### src/rtl/list_pkg.sv
// Shared definitions for the list-fetch cache and the list packer:
// default widths, lane-count helper, and TKEEP mask construction.
package list_pkg;

    localparam int DW_DEFAULT  = 32;
    localparam int DBW_DEFAULT = 256;

    // Widest TKEEP the mask helper can build (8192-bit beats); callers
    // truncate the result to their own DBW/8.
    localparam int MAX_KEEP_W  = 1024;

    // Elements per beat.
    function automatic int fs(input int dw, input int dbw);
        return dbw / dw;
    endfunction

    // Lane index at the default geometry.
    typedef logic [$clog2(DBW_DEFAULT / DW_DEFAULT)-1:0] lane_t;

    // Byte enables for lanes 0..count-1; every other byte is zero.
    function automatic logic [MAX_KEEP_W-1:0] keep_mask(input int count,
                                                        input int dw = DW_DEFAULT);
        logic [MAX_KEEP_W-1:0] m;
        m = '0;
        for (int b = 0; b < MAX_KEEP_W; b++) begin
            if (b < count * (dw / 8)) m[b] = 1'b1;
        end
        return m;
    endfunction

endpackage

### src/rtl/list_packer_if.sv
// Element input handshake plus AXI4-Stream output of the list packer.
// slave: the packer's view; master: the HoP source / stream sink view.
interface list_packer_if
    import list_pkg::*;
#(
    parameter int DW  = DW_DEFAULT,
    parameter int DBW = DBW_DEFAULT
) ();

    logic [DW-1:0]    IN;
    logic             I_VALID;
    logic             I_LAST;
    logic             O_READY;
    logic [DBW-1:0]   TDATA;
    logic [DBW/8-1:0] TKEEP;
    logic             TLAST;
    logic             TVALID;
    logic             TREADY;

    modport slave (
        input  IN, I_VALID, I_LAST, TREADY,
        output O_READY, TDATA, TKEEP, TLAST, TVALID
    );

    modport master (
        output IN, I_VALID, I_LAST, TREADY,
        input  O_READY, TDATA, TKEEP, TLAST, TVALID
    );

endinterface

### src/rtl/list_packer_axis_out_reg.sv
// One-entry AXI4-Stream output register. A beat is loaded whenever the
// slot is empty or draining; a stalled beat is never altered or withdrawn.
module axis_out_reg #(
    parameter int DBW = 256
) (
    input  logic             clk,
    input  logic             rst_n,
    input  logic             load_i,
    input  logic [DBW-1:0]   data_i,
    input  logic [DBW/8-1:0] keep_i,
    input  logic             last_i,
    input  logic             tready_i,
    output logic             can_load_o,
    output logic             tvalid_o,
    output logic [DBW-1:0]   tdata_o,
    output logic [DBW/8-1:0] tkeep_o,
    output logic             tlast_o
);

    logic             valid_q;
    logic [DBW-1:0]   data_q;
    logic [DBW/8-1:0] keep_q;
    logic             last_q;

    // Slot accepts a new beat when empty or handing its beat over this cycle.
    assign can_load_o = ~valid_q | tready_i;

    // Beat register: load takes priority, otherwise a handshake empties it.
    always_ff @(posedge clk or negedge rst_n) begin
        if (!rst_n) begin
            valid_q <= 1'b0;
            data_q  <= '0;
            keep_q  <= '0;
            last_q  <= 1'b0;
        end else if (load_i) begin
            // NOTE: non-blocking so every register samples pre-edge values.
            valid_q <= 1'b1;
            data_q  <= data_i;
            keep_q  <= keep_i;
            last_q  <= last_i;
        end else if (tready_i) begin
            valid_q <= 1'b0;
        end
    end

    assign tvalid_o = valid_q;
    assign tdata_o  = data_q;
    assign tkeep_o  = keep_q;
    assign tlast_o  = last_q;

endmodule

### src/rtl/list_packer.sv
// Packs DW-bit list elements into DBW-bit AXI4-Stream beats. An assembly
// register collects lanes; completed beats move to axis_out_reg, or wait in
// the assembly register (O_READY low) while the output is stalled.
module list_packer
    import list_pkg::*;
#(
    parameter int DW  = DW_DEFAULT,
    parameter int DBW = DBW_DEFAULT
) (
    input  logic         ACLK,
    input  logic         ARESETn,
    list_packer_if.slave bus
);

    localparam int FS = fs(DW, DBW);
    localparam int LW = (FS > 1) ? $clog2(FS) : 1;
    localparam int KW = DBW / 8;

    typedef logic [LW-1:0] lane_w_t;
    typedef logic [LW:0]   count_t;

    logic [DBW-1:0] asm_data_q, asm_data_d;
    lane_w_t        lane_q,     lane_d;
    count_t         asm_cnt_q,  asm_cnt_d;
    logic           asm_last_q, asm_last_d;
    logic           asm_full_q, asm_full_d;
    logic           ready_q,    ready_d;

    logic           accept;
    logic           complete;
    logic           can_load;
    logic           out_load;
    logic [DBW-1:0] beat_src;
    count_t         beat_cnt;
    logic           beat_last;
    logic [DBW-1:0] beat_data;
    logic [KW-1:0]  beat_keep;

    // Lane fill, beat completion, hand-off to the output register.
    always_comb begin
        // NOTE: every output gets a default first so no latch is inferred.
        asm_data_d = asm_data_q;
        lane_d     = lane_q;
        asm_cnt_d  = asm_cnt_q;
        asm_last_d = asm_last_q;
        asm_full_d = asm_full_q;
        beat_data  = '0;

        accept   = bus.I_VALID & ready_q;
        complete = accept & (bus.I_LAST | (lane_q == lane_w_t'(FS - 1)));

        if (accept) asm_data_d[int'(lane_q) * DW +: DW] = bus.IN;

        if (complete) begin
            lane_d     = '0;
            asm_cnt_d  = {1'b0, lane_q} + count_t'(1);
            asm_last_d = bus.I_LAST;
        end else if (accept) begin
            lane_d = lane_q + lane_w_t'(1);
        end

        // A held beat always goes first; O_READY is low while one is held,
        // so it can never coincide with a fresh completion.
        out_load = can_load & (asm_full_q | complete);

        if (asm_full_q & can_load)      asm_full_d = 1'b0;
        else if (complete & ~can_load)  asm_full_d = 1'b1;

        ready_d = ~asm_full_d;

        if (asm_full_q) begin
            beat_src  = asm_data_q;
            beat_cnt  = asm_cnt_q;
            beat_last = asm_last_q;
        end else begin
            beat_src  = asm_data_d;
            beat_cnt  = asm_cnt_d;
            beat_last = asm_last_d;
        end

        // Lanes beyond the fill count still hold stale elements; blank them.
        for (int k = 0; k < FS; k++) begin
            if (count_t'(k) < beat_cnt) beat_data[k * DW +: DW] = beat_src[k * DW +: DW];
        end

        beat_keep = KW'(keep_mask(int'(beat_cnt), DW));
    end

    // Assembly state; O_READY is registered and comes up one edge after reset.
    always_ff @(posedge ACLK or negedge ARESETn) begin
        if (!ARESETn) begin
            // NOTE: the assembly buffer is cleared too, so no stale lanes survive reset.
            asm_data_q <= '0;
            lane_q     <= '0;
            asm_cnt_q  <= '0;
            asm_last_q <= 1'b0;
            asm_full_q <= 1'b0;
            ready_q    <= 1'b0;
        end else begin
            asm_data_q <= asm_data_d;
            lane_q     <= lane_d;
            asm_cnt_q  <= asm_cnt_d;
            asm_last_q <= asm_last_d;
            asm_full_q <= asm_full_d;
            ready_q    <= ready_d;
        end
    end

    assign bus.O_READY = ready_q;

    axis_out_reg #(.DBW(DBW)) u_out (
        .clk        (ACLK),
        .rst_n      (ARESETn),
        .load_i     (out_load),
        .data_i     (beat_data),
        .keep_i     (beat_keep),
        .last_i     (beat_last),
        .tready_i   (bus.TREADY),
        .can_load_o (can_load),
        .tvalid_o   (bus.TVALID),
        .tdata_o    (bus.TDATA),
        .tkeep_o    (bus.TKEEP),
        .tlast_o    (bus.TLAST)
    );

endmodule

### src/flat_wrapper.sv
// flat-port wrapper written by rule: the top's interface ports become plain ports
module list_packer_flat import list_pkg::*;
#(
    parameter int DW  = DW_DEFAULT,
    parameter int DBW = DBW_DEFAULT
)
  (ACLK, ARESETn, bus_IN, bus_I_VALID, bus_I_LAST, bus_TREADY, bus_O_READY, bus_TDATA, bus_TKEEP, bus_TLAST, bus_TVALID);
  list_packer_if #(.DW(DW), .DBW(DBW)) bus_i ();
  input  logic ACLK;
  input  logic ARESETn;
  input wire logic [$bits(bus_i.IN)-1:0] bus_IN;
  input wire logic [$bits(bus_i.I_VALID)-1:0] bus_I_VALID;
  input wire logic [$bits(bus_i.I_LAST)-1:0] bus_I_LAST;
  input wire logic [$bits(bus_i.TREADY)-1:0] bus_TREADY;
  output wire logic [$bits(bus_i.O_READY)-1:0] bus_O_READY;
  output wire logic [$bits(bus_i.TDATA)-1:0] bus_TDATA;
  output wire logic [$bits(bus_i.TKEEP)-1:0] bus_TKEEP;
  output wire logic [$bits(bus_i.TLAST)-1:0] bus_TLAST;
  output wire logic [$bits(bus_i.TVALID)-1:0] bus_TVALID;
  assign bus_i.IN = bus_IN;
  assign bus_i.I_VALID = bus_I_VALID;
  assign bus_i.I_LAST = bus_I_LAST;
  assign bus_i.TREADY = bus_TREADY;
  assign bus_O_READY = bus_i.O_READY;
  assign bus_TDATA = bus_i.TDATA;
  assign bus_TKEEP = bus_i.TKEEP;
  assign bus_TLAST = bus_i.TLAST;
  assign bus_TVALID = bus_i.TVALID;
  list_packer #(.DW(DW), .DBW(DBW)) u_core (.ACLK(ACLK), .ARESETn(ARESETn), .bus(bus_i));
endmodule
### config.mk
export PLATFORM = asap7
export DESIGN_NAME = list_packer_flat
export DESIGN_NICKNAME = d
export VERILOG_FILES = /design/src/rtl/list_pkg.sv /design/src/rtl/list_packer_if.sv /design/src/rtl/list_packer_axis_out_reg.sv /design/src/rtl/list_packer.sv /design/src/flat_wrapper.sv
export SDC_FILE = /design/constraint.sdc
export NUM_CORES = 1
export LEC_CHECK = 0
export BUFFER_PORTS_ARGS = -buffer_cell BUFx2_ASAP7_75t_R
export CORE_ASPECT_RATIO = 1.1
export CORE_UTILIZATION = 50
export CORNER = TC
export CTS_CLUSTER_DIAMETER = 10
export DETAILED_ROUTE_END_ITERATION = 6
export PLACE_DENSITY = 0.74
export SYNTH_ARGS = -nofsm -noshare
export SYNTH_HDL_FRONTEND = slang
export SYNTH_SLANG_ARGS = --single-unit
### constraint.sdc
# times in ps, capacitances in fF
create_clock -name ACLK -period 310 [get_ports ACLK]
set_input_delay 15.5 -clock ACLK [delete_from_list [all_inputs] [get_ports ACLK]]
set_output_delay 15.5 -clock ACLK [all_outputs]
set_load 2 [all_outputs]
==> key figures, run 1 <==
Run status
  – Result of the run: complete, but fails checks
  – Failing checks: setup timing

Place
  – Post-placement cell count: about 3600
  – Hpwl dp: between 6000 and 7000 um
  – RD Place Congestion: roughly 0.61
  – Input/output buffers: 327
  – Worst slack, placed: -16.3 ps
  – Post-DP Area: approximately 440 um^2

Global routing
  – Remaining global-route overflow: 0
  – First-pass GRT wire length: approximately 15000 um
  – Tot GR Track Use: 0.136
  – Pin count of the biggest net entering global routing: 77
  – Vias in the first global route: around 26000

Cells and area
  – Fill cells: 3815
  – Antenna diode instance count: 0
  – Commonest cells after routing, fill and taps aside: DFFASRHQNx1_ASAP7_75t_R (532), TIEHIx1_ASAP7_75t_R (532), BUFx2_ASAP7_75t_R (438), NAND2x1_ASAP7_75t_R (392), INVx1_ASAP7_75t_R (338)
  – Final Non-Filler Cells: about 3800
  – Layout overhead on the synthesized area: 22.9%
  – Storage cell area: between 200 and 250 um^2
  – Cell area after layout: roughly 480 um^2
  – Area of combinational cells with multiple inputs: ~150 um^2
  – Final #Nets: 3563
  – Share of layout cells above drive strength 1: 0.426

Routing
  – Via density: between 7 and 8
  – Drt drc: 0
  – Starting DRC count in detailed routing: between 700 and 800
  – Vias post-DR: 29600
  – Count of antenna-violating nets left after detailed routing: 0
  – WL/cell: about 2.8 um
  – Wirelength, routed: around 11000 um
  – Detailed-router iteration count before antenna repair: 4

Power and ir drop
  – Net switching power figure: 3.41 mW
  – Sw frac: 0.350
  – Sequential share of power: 0.385
  – Part of the total power dissipated in the clock network: 0.158
  – Leakage power figure: about 370 nW
  – Internal power consumption: 6.32 mW
  – Power density over the cells: 20300 mW/mm^2
  – Worst ir drop on vdd: ~9.9 mV
  – Share of power burned in combinational logic: 0.458

STA
  – Final Hold Violating Endpoints: 0
  – Final Max Slew Viols: 0
  – Final period utilization: 1.08
  – Unrepaired setup endpoints after global routing: yes
  – Worst setup slack after layout: -24.8 ps
  – Final sum of negative setup slack: -4212 ps
  – Headroom to the max-slew limit: 0.435
  – Hold Worst Slack: around 4 ps
  – Achievable frequency: 2990 MHz
  – Fin Clk Skew: 13.0 ps
  – Worst-Margin Slew: 181 ps
  – Final critical path time including I/O delays and setup: approximately 330 ps
  – Total setup violations reported at the end of the flow: approximately 270

Critical path
  – Critical-path maximum fanout: 13
  – Req. time, crit path: slightly below 400 ps
  – Critical Path End Type: flip-flop
  – Type of element launching the critical path: flip-flop
  – Crit Path Class: flip-flop to flip-flop
  – Worst endpoint data arrival time: just over 400 ps

Floorplan
  – Total I/O pin count: around 330
  – Core Region: a little under 800 um^2
  – Die Y-Extent: 31.3 um
  – Full die area: 894 um^2
  – Total number of placement rows: approximately 110
  – Width of the chip: roughly 29 um
  – Effective utilization at floorplan: 0.502

Synthesis
  – Per-instance average area after synthesis: roughly 0.15 um^2
  – Top area cells in the synthesized netlist: DFFASRHQNx1_ASAP7_75t_R (52%), NAND2x1_ASAP7_75t_R (9.0%), AO22x2_ASAP7_75t_R (7.1%), OA211x2_ASAP7_75t_R (6.1%), OA21x2_ASAP7_75t_R (5.9%)
  – YS warnings: 1
  – Number of storage elements in the synthesis netlist: between 500 and 600
  – Distinct cell type count after synthesis: between 40 and 50
  – Async set or reset register ratio after synthesis: 1.00
  – Netlist area before placement: about 400 um^2
  – Top cell type's share of synthesized area: 0.518
  – Sequential fraction of the synthesis area: 0.518
  – Mapped Cells: roughly 2500
  – Library cell occupying the most area in the post-synthesis netlist: DFFASRHQNx1_ASAP7_75t_R
  – Most used flip-flop cell after synthesis: DFFASRHQNx1_ASAP7_75t_R

Clock network
  – Maximum count of clock buffers along a single path: 3
  – Count of clock tree sinks: 532
  – CTS clock-pin slew for the worst setup and hold paths: 19 ps
  – CTS Root Cell: BUFx8_ASAP7_75t_R
  – CTS tree: built
  – Number of H-tree levels: 1
  – Later-pin clock latency in the skew report: 104 ps
  – CTS Buf Count: 30

Job
  – Max-cap violation count: 0

Min path
  – Hold WC Path Type: input pin to flip-flop
==> critical path: stages, from the launching register on <==
cell	delay (ps)
DFFASRHQNx1_ASAP7_75t_R	61
BUFx6f_ASAP7_75t_R	26
OR2x6_ASAP7_75t_R	29
BUFx6f_ASAP7_75t_R	19
OR4x2_ASAP7_75t_R	57
BUFx6f_ASAP7_75t_R	26
BUFx12f_ASAP7_75t_R	20
NAND2x1_ASAP7_75t_R	13
OA211x2_ASAP7_75t_R	28
AO22x2_ASAP7_75t_R	22
==> cell type report <==
type                       instances  share of cell area
clock inverter                    14             0.00317
timing repair buffer             679               0.137
tie                              532              0.0487
clock buffer                      41              0.0234
tap                              271              0.0165
inverter                         343              0.0317
sequential                       532               0.422
multi-input combinational       1408               0.317
==> synthesized netlist by cell type, drive strengths merged (2+ instances only) <==
library cell,count
AND2,38
AND3,6
AND5,4
AO21,80
AO211,2
AO22,193
AO32,33
AOI21,29
BUF,265
DFFASRHQN,532
INV,343
NAND2,401
NOR2,32
OA21,224
OA211,205
OAI21,10
OAI22,33
OR2,59
OR3,10
OR4,8
OR5,35
==> cells by family after synthesis <==
| family | Yosys count | share of synthesized area |
|---|---|---|
| xor gates and xnor gates | 1 | 0.000412 |
| DFF | 532 | 0.518 |
| and+or+nand+nor | 595 | 0.138 |
| AOI/OAI and AO/OA | 812 | 0.248 |
| other | 1 | 0.000112 |
| buffers and inverters | 608 | 0.0946 |
==> layer usage <==
layer | routed length (um) | part of all wire | GRT usage | up-vias
M7 | 0 | 0 | 0 | -
M6 | 0 | 0 | 0 | 0
M4 | 1710 | 0.16 | 0.0296 | 326
M3 | 5380 | 0.50 | 0.280 | 2665
M5 | 327 | 0.030 | 0.0254 | 2
M1 | - | - | - | 9949
M2 | 3390 | 0.31 | 0.332 | 16600
==> stage by stage <==
stage	total power [mW]	utilization
2_1_floorplan	6.92	-
3_3_place_gp	7.85	0.573
3_5_place_dp	7.91	0.573
4_1_cts	9.56	0.605
5_1_grt	9.99	0.617
6_report	9.73	0.617
==> flip-flops by register name, indices dropped and copies added (netlist names) <==
signal	flops
u_core.u_out.tkeep_o	8
u_core.asm_cnt_q	4
u_core.u_out.tlast_o	1
u_core.bus.O_READY	1
u_core.asm_full_q	1
u_core.lane_q	3
u_core.u_out.tvalid_o	1
u_core.asm_data_q	256
u_core.u_out.tdata_o	256
u_core.asm_last_q	1
==> power groups by stage <==
stage,Sequential (mW),Combinational [mW],Clock [mW]
floorplan,3.71,3.20,0
global placement,3.77,4.08,0
detailed placement,3.78,4.14,0
CTS,3.73,4.30,1.53
global route,3.78,4.62,1.59
finish,3.74,4.45,1.53
==> repair_timing <==
item / 4_1_cts / 5_1_grt
hold buffers: 107 / 2
setup endpoints to repair: 299 / 301
setup buffers: 7 / 18
hold endpoints to repair: 737 / 3
pin swaps: 21 / 43
cloned: 8 / 31
==> path summary, 6_finish.rpt <==
path,from,endpoint,slack [ps],depth (start not counted)
min in group asynchronous,ARESETn,u_core.u_out.tdata_o[142]$_DFFE_PN0P_,16,6
min,bus_IN[21],u_core.asm_data_q[85]$_DFF_PN0_,4,4
max reg2reg,u_core.bus.O_READY$_DFF_PN0_,u_core.u_out.tdata_o[168]$_DFFE_PN0P_,-25,9
max,u_core.bus.O_READY$_DFF_PN0_,u_core.u_out.tdata_o[168]$_DFFE_PN0P_,-25,9
min reg2reg,u_core.u_out.tdata_o[252]$_DFFE_PN0P_,u_core.u_out.tdata_o[252]$_DFFE_PN0P_,57,1
max in group asynchronous,ARESETn,u_core.asm_data_q[8]$_DFF_PN0_,179,7
(Power assumes the default switching activity.)
==> run 2, diff against run 1 <==
--- a/config.mk
+++ b/config.mk
@@ -7,11 +7,12 @@
 export LEC_CHECK = 0
 export BUFFER_PORTS_ARGS = -buffer_cell BUFx2_ASAP7_75t_R
 export CORE_ASPECT_RATIO = 1.1
-export CORE_UTILIZATION = 50
+export CORE_UTILIZATION = 54
 export CORNER = TC
 export CTS_CLUSTER_DIAMETER = 10
 export DETAILED_ROUTE_END_ITERATION = 6
-export PLACE_DENSITY = 0.74
+export PLACE_DENSITY = 0.79
+export REMOVE_ABC_BUFFERS = 1
 export SYNTH_ARGS = -nofsm -noshare
 export SYNTH_HDL_FRONTEND = slang
 export SYNTH_SLANG_ARGS = --single-unit
==> run 2 against run 1 <==
Against the previous run: the run still ends with setup timing unresolved; final area shrank 1.0%; first-iteration DRC count grew 4.0%; sequential share of layout area grew 0.44 points; global-route usage grew 0.95 points.
==> key figures, run 2 (same netlist as run 1, synthesis figures left out) <==
Cells and area
  – Layout overhead on the synthesized area: 21.6%
  – Antenna diode instance count: 0
  – Core occupancy in the finished layout: 0.666
  – Cell area after layout: between 400 and 500 um^2
  – Share of layout cells above drive strength 1: 0.417
  – Commonest cells after routing, fill and taps aside: DFFASRHQNx1_ASAP7_75t_R (532), TIEHIx1_ASAP7_75t_R (532), BUFx2_ASAP7_75t_R (441), NAND2x1_ASAP7_75t_R (400), INVx1_ASAP7_75t_R (339)
  – Final #Nets: approximately 3500

Power and ir drop
  – Sw frac: 0.354
  – Internal power consumption: between 6 and 7 mW
  – Part of the total power dissipated in the clock network: 0.152
  – Sequential share of power: 0.390
  – Leakage power figure: around 350 nW
  – Share of power burned in combinational logic: 0.458
  – Net switching power figure: ~3.4 mW
  – Power density over the cells: between 20000 and 25000 mW/mm^2
  – Worst ir drop on vdd: approximately 11 mV

Critical path
  – Critical-path maximum fanout: 10
  – Cell class contributing the biggest share of worst-path delay: simple AND/OR/NAND/NOR gates
  – Critical R2R Launch: u_core.lane_q[2]$_DFFE_PN0P_
  – Endpoint of the lowest-slack register-to-register path: u_core.u_out.tdata_o[116]$_DFFE_PN0P_
  – Crit path buf inv count: 2
  – R2R depth: 7
  – Cell chain of the critical path: OR2x6 -> OR4x1 -> AOI21x1 -> AND3x4 -> BUFx6f -> BUFx12f -> AO32x2
  – Worst endpoint data arrival time: around 420 ps
  – Cell depth of the worst setup path: 7
  – Cell with the largest stage delay on the worst path: DFFASRHQNx1_ASAP7_75t_R
  – Maximum single-stage delay on the critical path: a little over 80 ps
  – Critical Path End Type: flip-flop
  – Critical path origin: u_core.lane_q[2]$_DFFE_PN0P_
  – Reg-to-reg setup timing slack: -33 ps
  – Capture point of the critical path: u_core.u_out.tdata_o[116]$_DFFE_PN0P_
  – Req. time, crit path: slightly below 400 ps
  – Type of element launching the critical path: flip-flop
  – Crit Path Class: flip-flop to flip-flop

Place
  – Post-DP Area: 441 um^2
  – Input/output buffers: 327
  – Hpwl dp: 6630 um
  – RD Place Congestion: between 0.5 and 0.6

STA
  – Final period utilization: 1.11
  – Worst-Margin Slew: 232 ps
  – Hold Worst Slack: about 8 ps
  – Achievable frequency: 2920 MHz
  – Total setup violations reported at the end of the flow: roughly 300
  – Unrepaired setup endpoints after global routing: yes
  – Final Max Slew Viols: 0
  – Headroom to the max-slew limit: 0.276
  – Final sum of negative setup slack: -5962 ps
  – Worst setup slack after layout: -32.6 ps
  – Final critical path time including I/O delays and setup: between 300 and 400 ps
  – Fin Clk Skew: between 10 and 15 ps
  – Final Hold Violating Endpoints: 0

Clock network
  – CTS clock-pin slew for the worst setup and hold paths: approximately 21 ps
  – Count of clock tree sinks: around 530
  – Number of H-tree levels: 1
  – Later-pin clock latency in the skew report: 103 ps
  – CTS Root Cell: BUFx8_ASAP7_75t_R
  – CTS tree: built
  – CTS Buf Count: 29
  – Maximum count of clock buffers along a single path: 3

Routing
  – Starting DRC count in detailed routing: ~830
  – WL/cell: around 2.8 um
  – Wirelength, routed: roughly 10000 um
  – Via density: approximately 7.9
  – Drt drc: 0
  – Detailed-router iteration count before antenna repair: 4
  – Count of antenna-violating nets left after detailed routing: 0
  – Vias post-DR: 29800

Floorplan
  – Total I/O pin count: around 330
  – Width of the chip: 27.6 um
  – Total number of placement rows: 103
  – Die Y-Extent: between 30 and 40 um
  – Full die area: slightly above 800 um^2
  – Core Region: approximately 700 um^2
  – Effective utilization at floorplan: 0.548

Global routing
  – First-pass GRT wire length: 15300 um
  – Pin count of the biggest net entering global routing: 79
  – Vias in the first global route: about 26000
  – Remaining global-route overflow: 0
  – Tot GR Track Use: 0.145

Min path
  – Hold WC Path Type: input pin to flip-flop

Run status
  – Failing checks: setup timing
  – Result of the run: complete, but fails checks

Job
  – Max-cap violation count: 0
==> run 2: cell count changes in the layout (fill, tap and decap cells not counted), sizes merged <==
| cell | delta |
|---|---|
| BUF | -38 |
| INV | -3 |
| CKINVDC | +2 |
==> run 2: final cells by class <==
cell class	count	area [um^2]
repair buffers	644	62.0
tie cells	532	23.3
flip-flops and latches	532	202
clock inverters	13	1.97
clock buffers	38	10.2
well taps	258	7.52
inverters	343	15.1
fillers	3381	237
multi-input cells	1408	151
==> run 2: worst register-to-register path: stages, from the launching register on <==
cell and delay (ps):
DFFASRHQNx1_ASAP7_75t_R 81, OR2x6_ASAP7_75t_R 43, OR4x1_ASAP7_75t_R 45, AOI21x1_ASAP7_75t_R 34, AND3x4_ASAP7_75t_R 43, BUFx6f_ASAP7_75t_R 23, BUFx12f_ASAP7_75t_R 16, AO32x2_ASAP7_75t_R 35
==> run 2: per-stage QoR <==
step | power [mW] | instances | setup slack (ps)
after global placement | 7.84 | 3560 | -11.4
after CTS | 9.48 | 3750 | -17.6
final | 9.59 | 3768 | -32.6
after global routing | 9.84 | 3768 | -32.2
after floorplan | 6.75 | 2815 | -1320
after detailed placement | 7.92 | 3560 | -17.8
==> run 2: power groups by stage <==
| stage | combinational [mW] | clock, mW | sequential (mW) |
|---|---|---|---|
| after floorplan | 3.00 | 0 | 3.75 |
| after global placement | 4.08 | 0 | 3.76 |
| after detailed placement | 4.14 | 0 | 3.78 |
| after CTS | 4.29 | 1.46 | 3.73 |
| after global routing | 4.56 | 1.51 | 3.77 |
| final | 4.39 | 1.46 | 3.73 |
==> run 2: what timing repair did <==
action | 4_1_cts | 5_1_grt
pin swaps | 20 | 31
hold endpoints to repair | 964 | 0
hold buffers | 111 | 0
gates cloned | 13 | 10
setup buffers | 15 | 10
gates resized for setup | 76 | 59
setup endpoints to repair | 263 | 333
==> run 2: worst min-delay path by stage <==
stage | from | to | slack, ps | depth (start not counted)
global route | bus_IN[26] | u_core.u_out.tdata_o[90]$_DFFE_PN0P_ | 4 | 5
detailed placement | ARESETn | u_core.asm_data_q[124]$_DFF_PN0_ | 25 | 1
global placement | ARESETn | u_core.u_out.tdata_o[97]$_DFFE_PN0P_ | 24 | 1
floorplan | ARESETn | u_core.asm_cnt_q[0]$_DFF_PN0_ | -6 | 0
finish | bus_IN[26] | u_core.u_out.tdata_o[90]$_DFFE_PN0P_ | 8 | 5
CTS | bus_IN[11] | u_core.asm_data_q[235]$_DFF_PN0_ | 0.9 | 7
==> run 2: metal layers <==
| layer | part of all wire | GRT usage | wire length [um] |
|---|---|---|---|
| M7 | 0 | 0 | 0 |
| M6 | 0 | 0 | 0 |
| M5 | 0.029 | 0.0250 | 301 |
| M4 | 0.17 | 0.0339 | 1760 |
| M3 | 0.50 | 0.309 | 5290 |
| M2 | 0.30 | 0.344 | 3140 |
==> run 3, diff against run 2 <==
--- a/config.mk
+++ b/config.mk
@@ -13,6 +13,7 @@
 export DETAILED_ROUTE_END_ITERATION = 6
 export PLACE_DENSITY = 0.79
 export REMOVE_ABC_BUFFERS = 1
+export SETUP_SLACK_MARGIN = 5.0
 export SYNTH_ARGS = -nofsm -noshare
 export SYNTH_HDL_FRONTEND = slang
 export SYNTH_SLANG_ARGS = --single-unit
==> run 3 against run 2 <==
Against the previous run: die area stayed put; count of clock-buffer cells in the layout stayed put; the run still ends with setup timing unresolved; total power increased by 0.31%; combinational power barely moved; flip-flop and latch count is the same; sequential power barely moved; clock power about the same; critical path depth unchanged; cell count grew 0.13%.
==> key figures, run 3 (same netlist as run 1, synthesis figures left out) <==
STA
  – Final critical path time including I/O delays and setup: approximately 350 ps
  – Fin Clk Skew: 11.0 ps
  – Unrepaired setup endpoints after global routing: yes
  – Total setup violations reported at the end of the flow: 319
  – Worst setup slack after layout: -35.7 ps
  – Final Hold Violating Endpoints: 0
  – Hold Worst Slack: between 8 and 9 ps
  – Headroom to the max-slew limit: 0.282
  – Final sum of negative setup slack: -6421 ps
  – Final Max Slew Viols: 0
  – Worst-Margin Slew: roughly 230 ps
  – Final period utilization: 1.12
  – Achievable frequency: ~2900 MHz

Global routing
  – Pin count of the biggest net entering global routing: between 70 and 80
  – Remaining global-route overflow: 0
  – First-pass GRT wire length: 15200 um
  – Vias in the first global route: 26100
  – Tot GR Track Use: 0.145

Routing
  – Vias post-DR: 29600
  – Drt drc: 0
  – Count of antenna-violating nets left after detailed routing: 0
  – Wirelength, routed: 10500 um
  – Via density: between 7 and 8
  – Detailed-router iteration count before antenna repair: 4
  – WL/cell: 2.77 um
  – Starting DRC count in detailed routing: 769

Clock network
  – CTS Root Cell: BUFx8_ASAP7_75t_R
  – CTS Buf Count: 29
  – CTS clock-pin slew for the worst setup and hold paths: 19 ps
  – Later-pin clock latency in the skew report: about 100 ps
  – Count of clock tree sinks: roughly 530
  – CTS tree: built
  – Number of H-tree levels: 1
  – Maximum count of clock buffers along a single path: 3

Cells and area
  – Final Non-Filler Cells: around 3800
  – Final #Nets: between 3000 and 4000
  – Share of layout cells above drive strength 1: 0.420
  – Layout overhead on the synthesized area: 21.8%
  – Commonest cells after routing, fill and taps aside: DFFASRHQNx1_ASAP7_75t_R (532), TIEHIx1_ASAP7_75t_R (532), BUFx2_ASAP7_75t_R (441), NAND2x1_ASAP7_75t_R (391), INVx1_ASAP7_75t_R (339)
  – Antenna diode instance count: 0

Place
  – Input/output buffers: about 330
  – Post-placement cell count: roughly 3600
  – Hpwl dp: around 6600 um
  – RD Place Congestion: a little under 0.6

Critical path
  – Critical Path End Type: flip-flop
  – Endpoint of the lowest-slack register-to-register path: u_core.asm_data_q[146]$_DFF_PN0_
  – Worst endpoint data arrival time: 423 ps
  – Crit Path Class: flip-flop to flip-flop
  – Critical path origin: u_core.lane_q[2]$_DFFE_PN0P_
  – Critical R2R Launch: u_core.lane_q[2]$_DFFE_PN0P_
  – Reg-to-reg setup timing slack: -36 ps
  – Critical-path maximum fanout: 40
  – R2R depth: 7
  – Capture point of the critical path: u_core.asm_data_q[146]$_DFF_PN0_
  – Req. time, crit path: 388 ps
  – Type of element launching the critical path: flip-flop

Floorplan
  – Effective utilization at floorplan: 0.548
  – Width of the chip: roughly 28 um
  – Die Y-Extent: roughly 30 um
  – Total number of placement rows: ~100
  – Total I/O pin count: 328
  – Core Region: between 700 and 800 um^2
  – Full die area: around 830 um^2

Power and ir drop
  – Worst ir drop on vdd: between 10 and 15 mV
  – Leakage power figure: 355 nW
  – Power density over the cells: a little over 20000 mW/mm^2
  – Total power: 9.61 mW

Job
  – Max-cap violation count: 0

Run status
  – Failing checks: setup timing
  – Result of the run: complete, but fails checks

Min path
  – Hold WC Path Type: input pin to flip-flop
run 3: cell type report:
cell class / count / area, um^2
Fill cell: 3385 / 236
Sequential cell: 532 / 202
Multi-Input combinational cell: 1408 / 152
Timing Repair Buffer: 649 / 62.4
Tie cell: 532 / 23.3
Inverter: 343 / 15.1
Clock buffer: 38 / 10.2
Tap cell: 258 / 7.52
Clock inverter: 13 / 1.97
run 3: routing by layer:
layer,share of wire,routed length [um],vias to the layer above,global-route usage
M6,0,0,0,0
M3,0.50,5240,2970,0.308
M7,0,0,-,0
M2,0.30,3140,16400,0.342
M5,0.029,308,2,0.0255
M1,-,-,9883,-
M4,0.17,1770,337,0.0335
run 3: per-stage QoR:
step | worst slack [ps] | area, um^2 | util
floorplan | -1320 | 391 | -
global placement | -11.4 | 441 | 0.620
detailed placement | -17.8 | 441 | 0.620
CTS | -17.6 | 467 | 0.658
global route | -34.1 | 474 | 0.667
finish | -35.7 | 474 | 0.667
run 3: how the worst min path moves through the flow:
stage / from / cells past startpoint / slack (ps) / endpoint
3_3_place_gp: ARESETn / 1 / 24 / u_core.u_out.tdata_o[97]$_DFFE_PN0P_
2_1_floorplan: ARESETn / 0 / -6 / u_core.asm_cnt_q[0]$_DFF_PN0_
3_5_place_dp: ARESETn / 1 / 25 / u_core.asm_data_q[124]$_DFF_PN0_
5_1_grt: bus_IN[11] / 5 / 5 / u_core.asm_data_q[171]$_DFF_PN0_
6_report: bus_IN[11] / 7 / 9 / u_core.asm_data_q[235]$_DFF_PN0_
4_1_cts: bus_IN[11] / 7 / 0.9 / u_core.asm_data_q[235]$_DFF_PN0_
run 3: worst max-delay path, stage by stage (launching register included):
cell and delay [ps]:
DFFASRHQNx1_ASAP7_75t_R 81, OR2x6_ASAP7_75t_R 42, BUFx3_ASAP7_75t_R 20, BUFx3_ASAP7_75t_R 17
OR3x1_ASAP7_75t_R 33, BUFx8_ASAP7_75t_R 35, NAND2x1_ASAP7_75t_R 29, OA21x2_ASAP7_75t_R 26
run 3: what timing repair did:
item	4_1_cts	5_1_grt
cloned	13	13
hold endpoints to repair	964	0
setup buffers	15	10
hold buffers	111	0
resized for setup	65	80
endpoints found under the setup margin	269	351
pin swaps	13	39
run 3: report_power, final:
| part | switching, mW | leakage, nW | internal (mW) |
|---|---|---|---|
| sequential | 0.529 | 92.6 | 3.21 |
| clock | 0.733 | 17.7 | 0.720 |
| combinational | 2.14 | 245 | 2.28 |
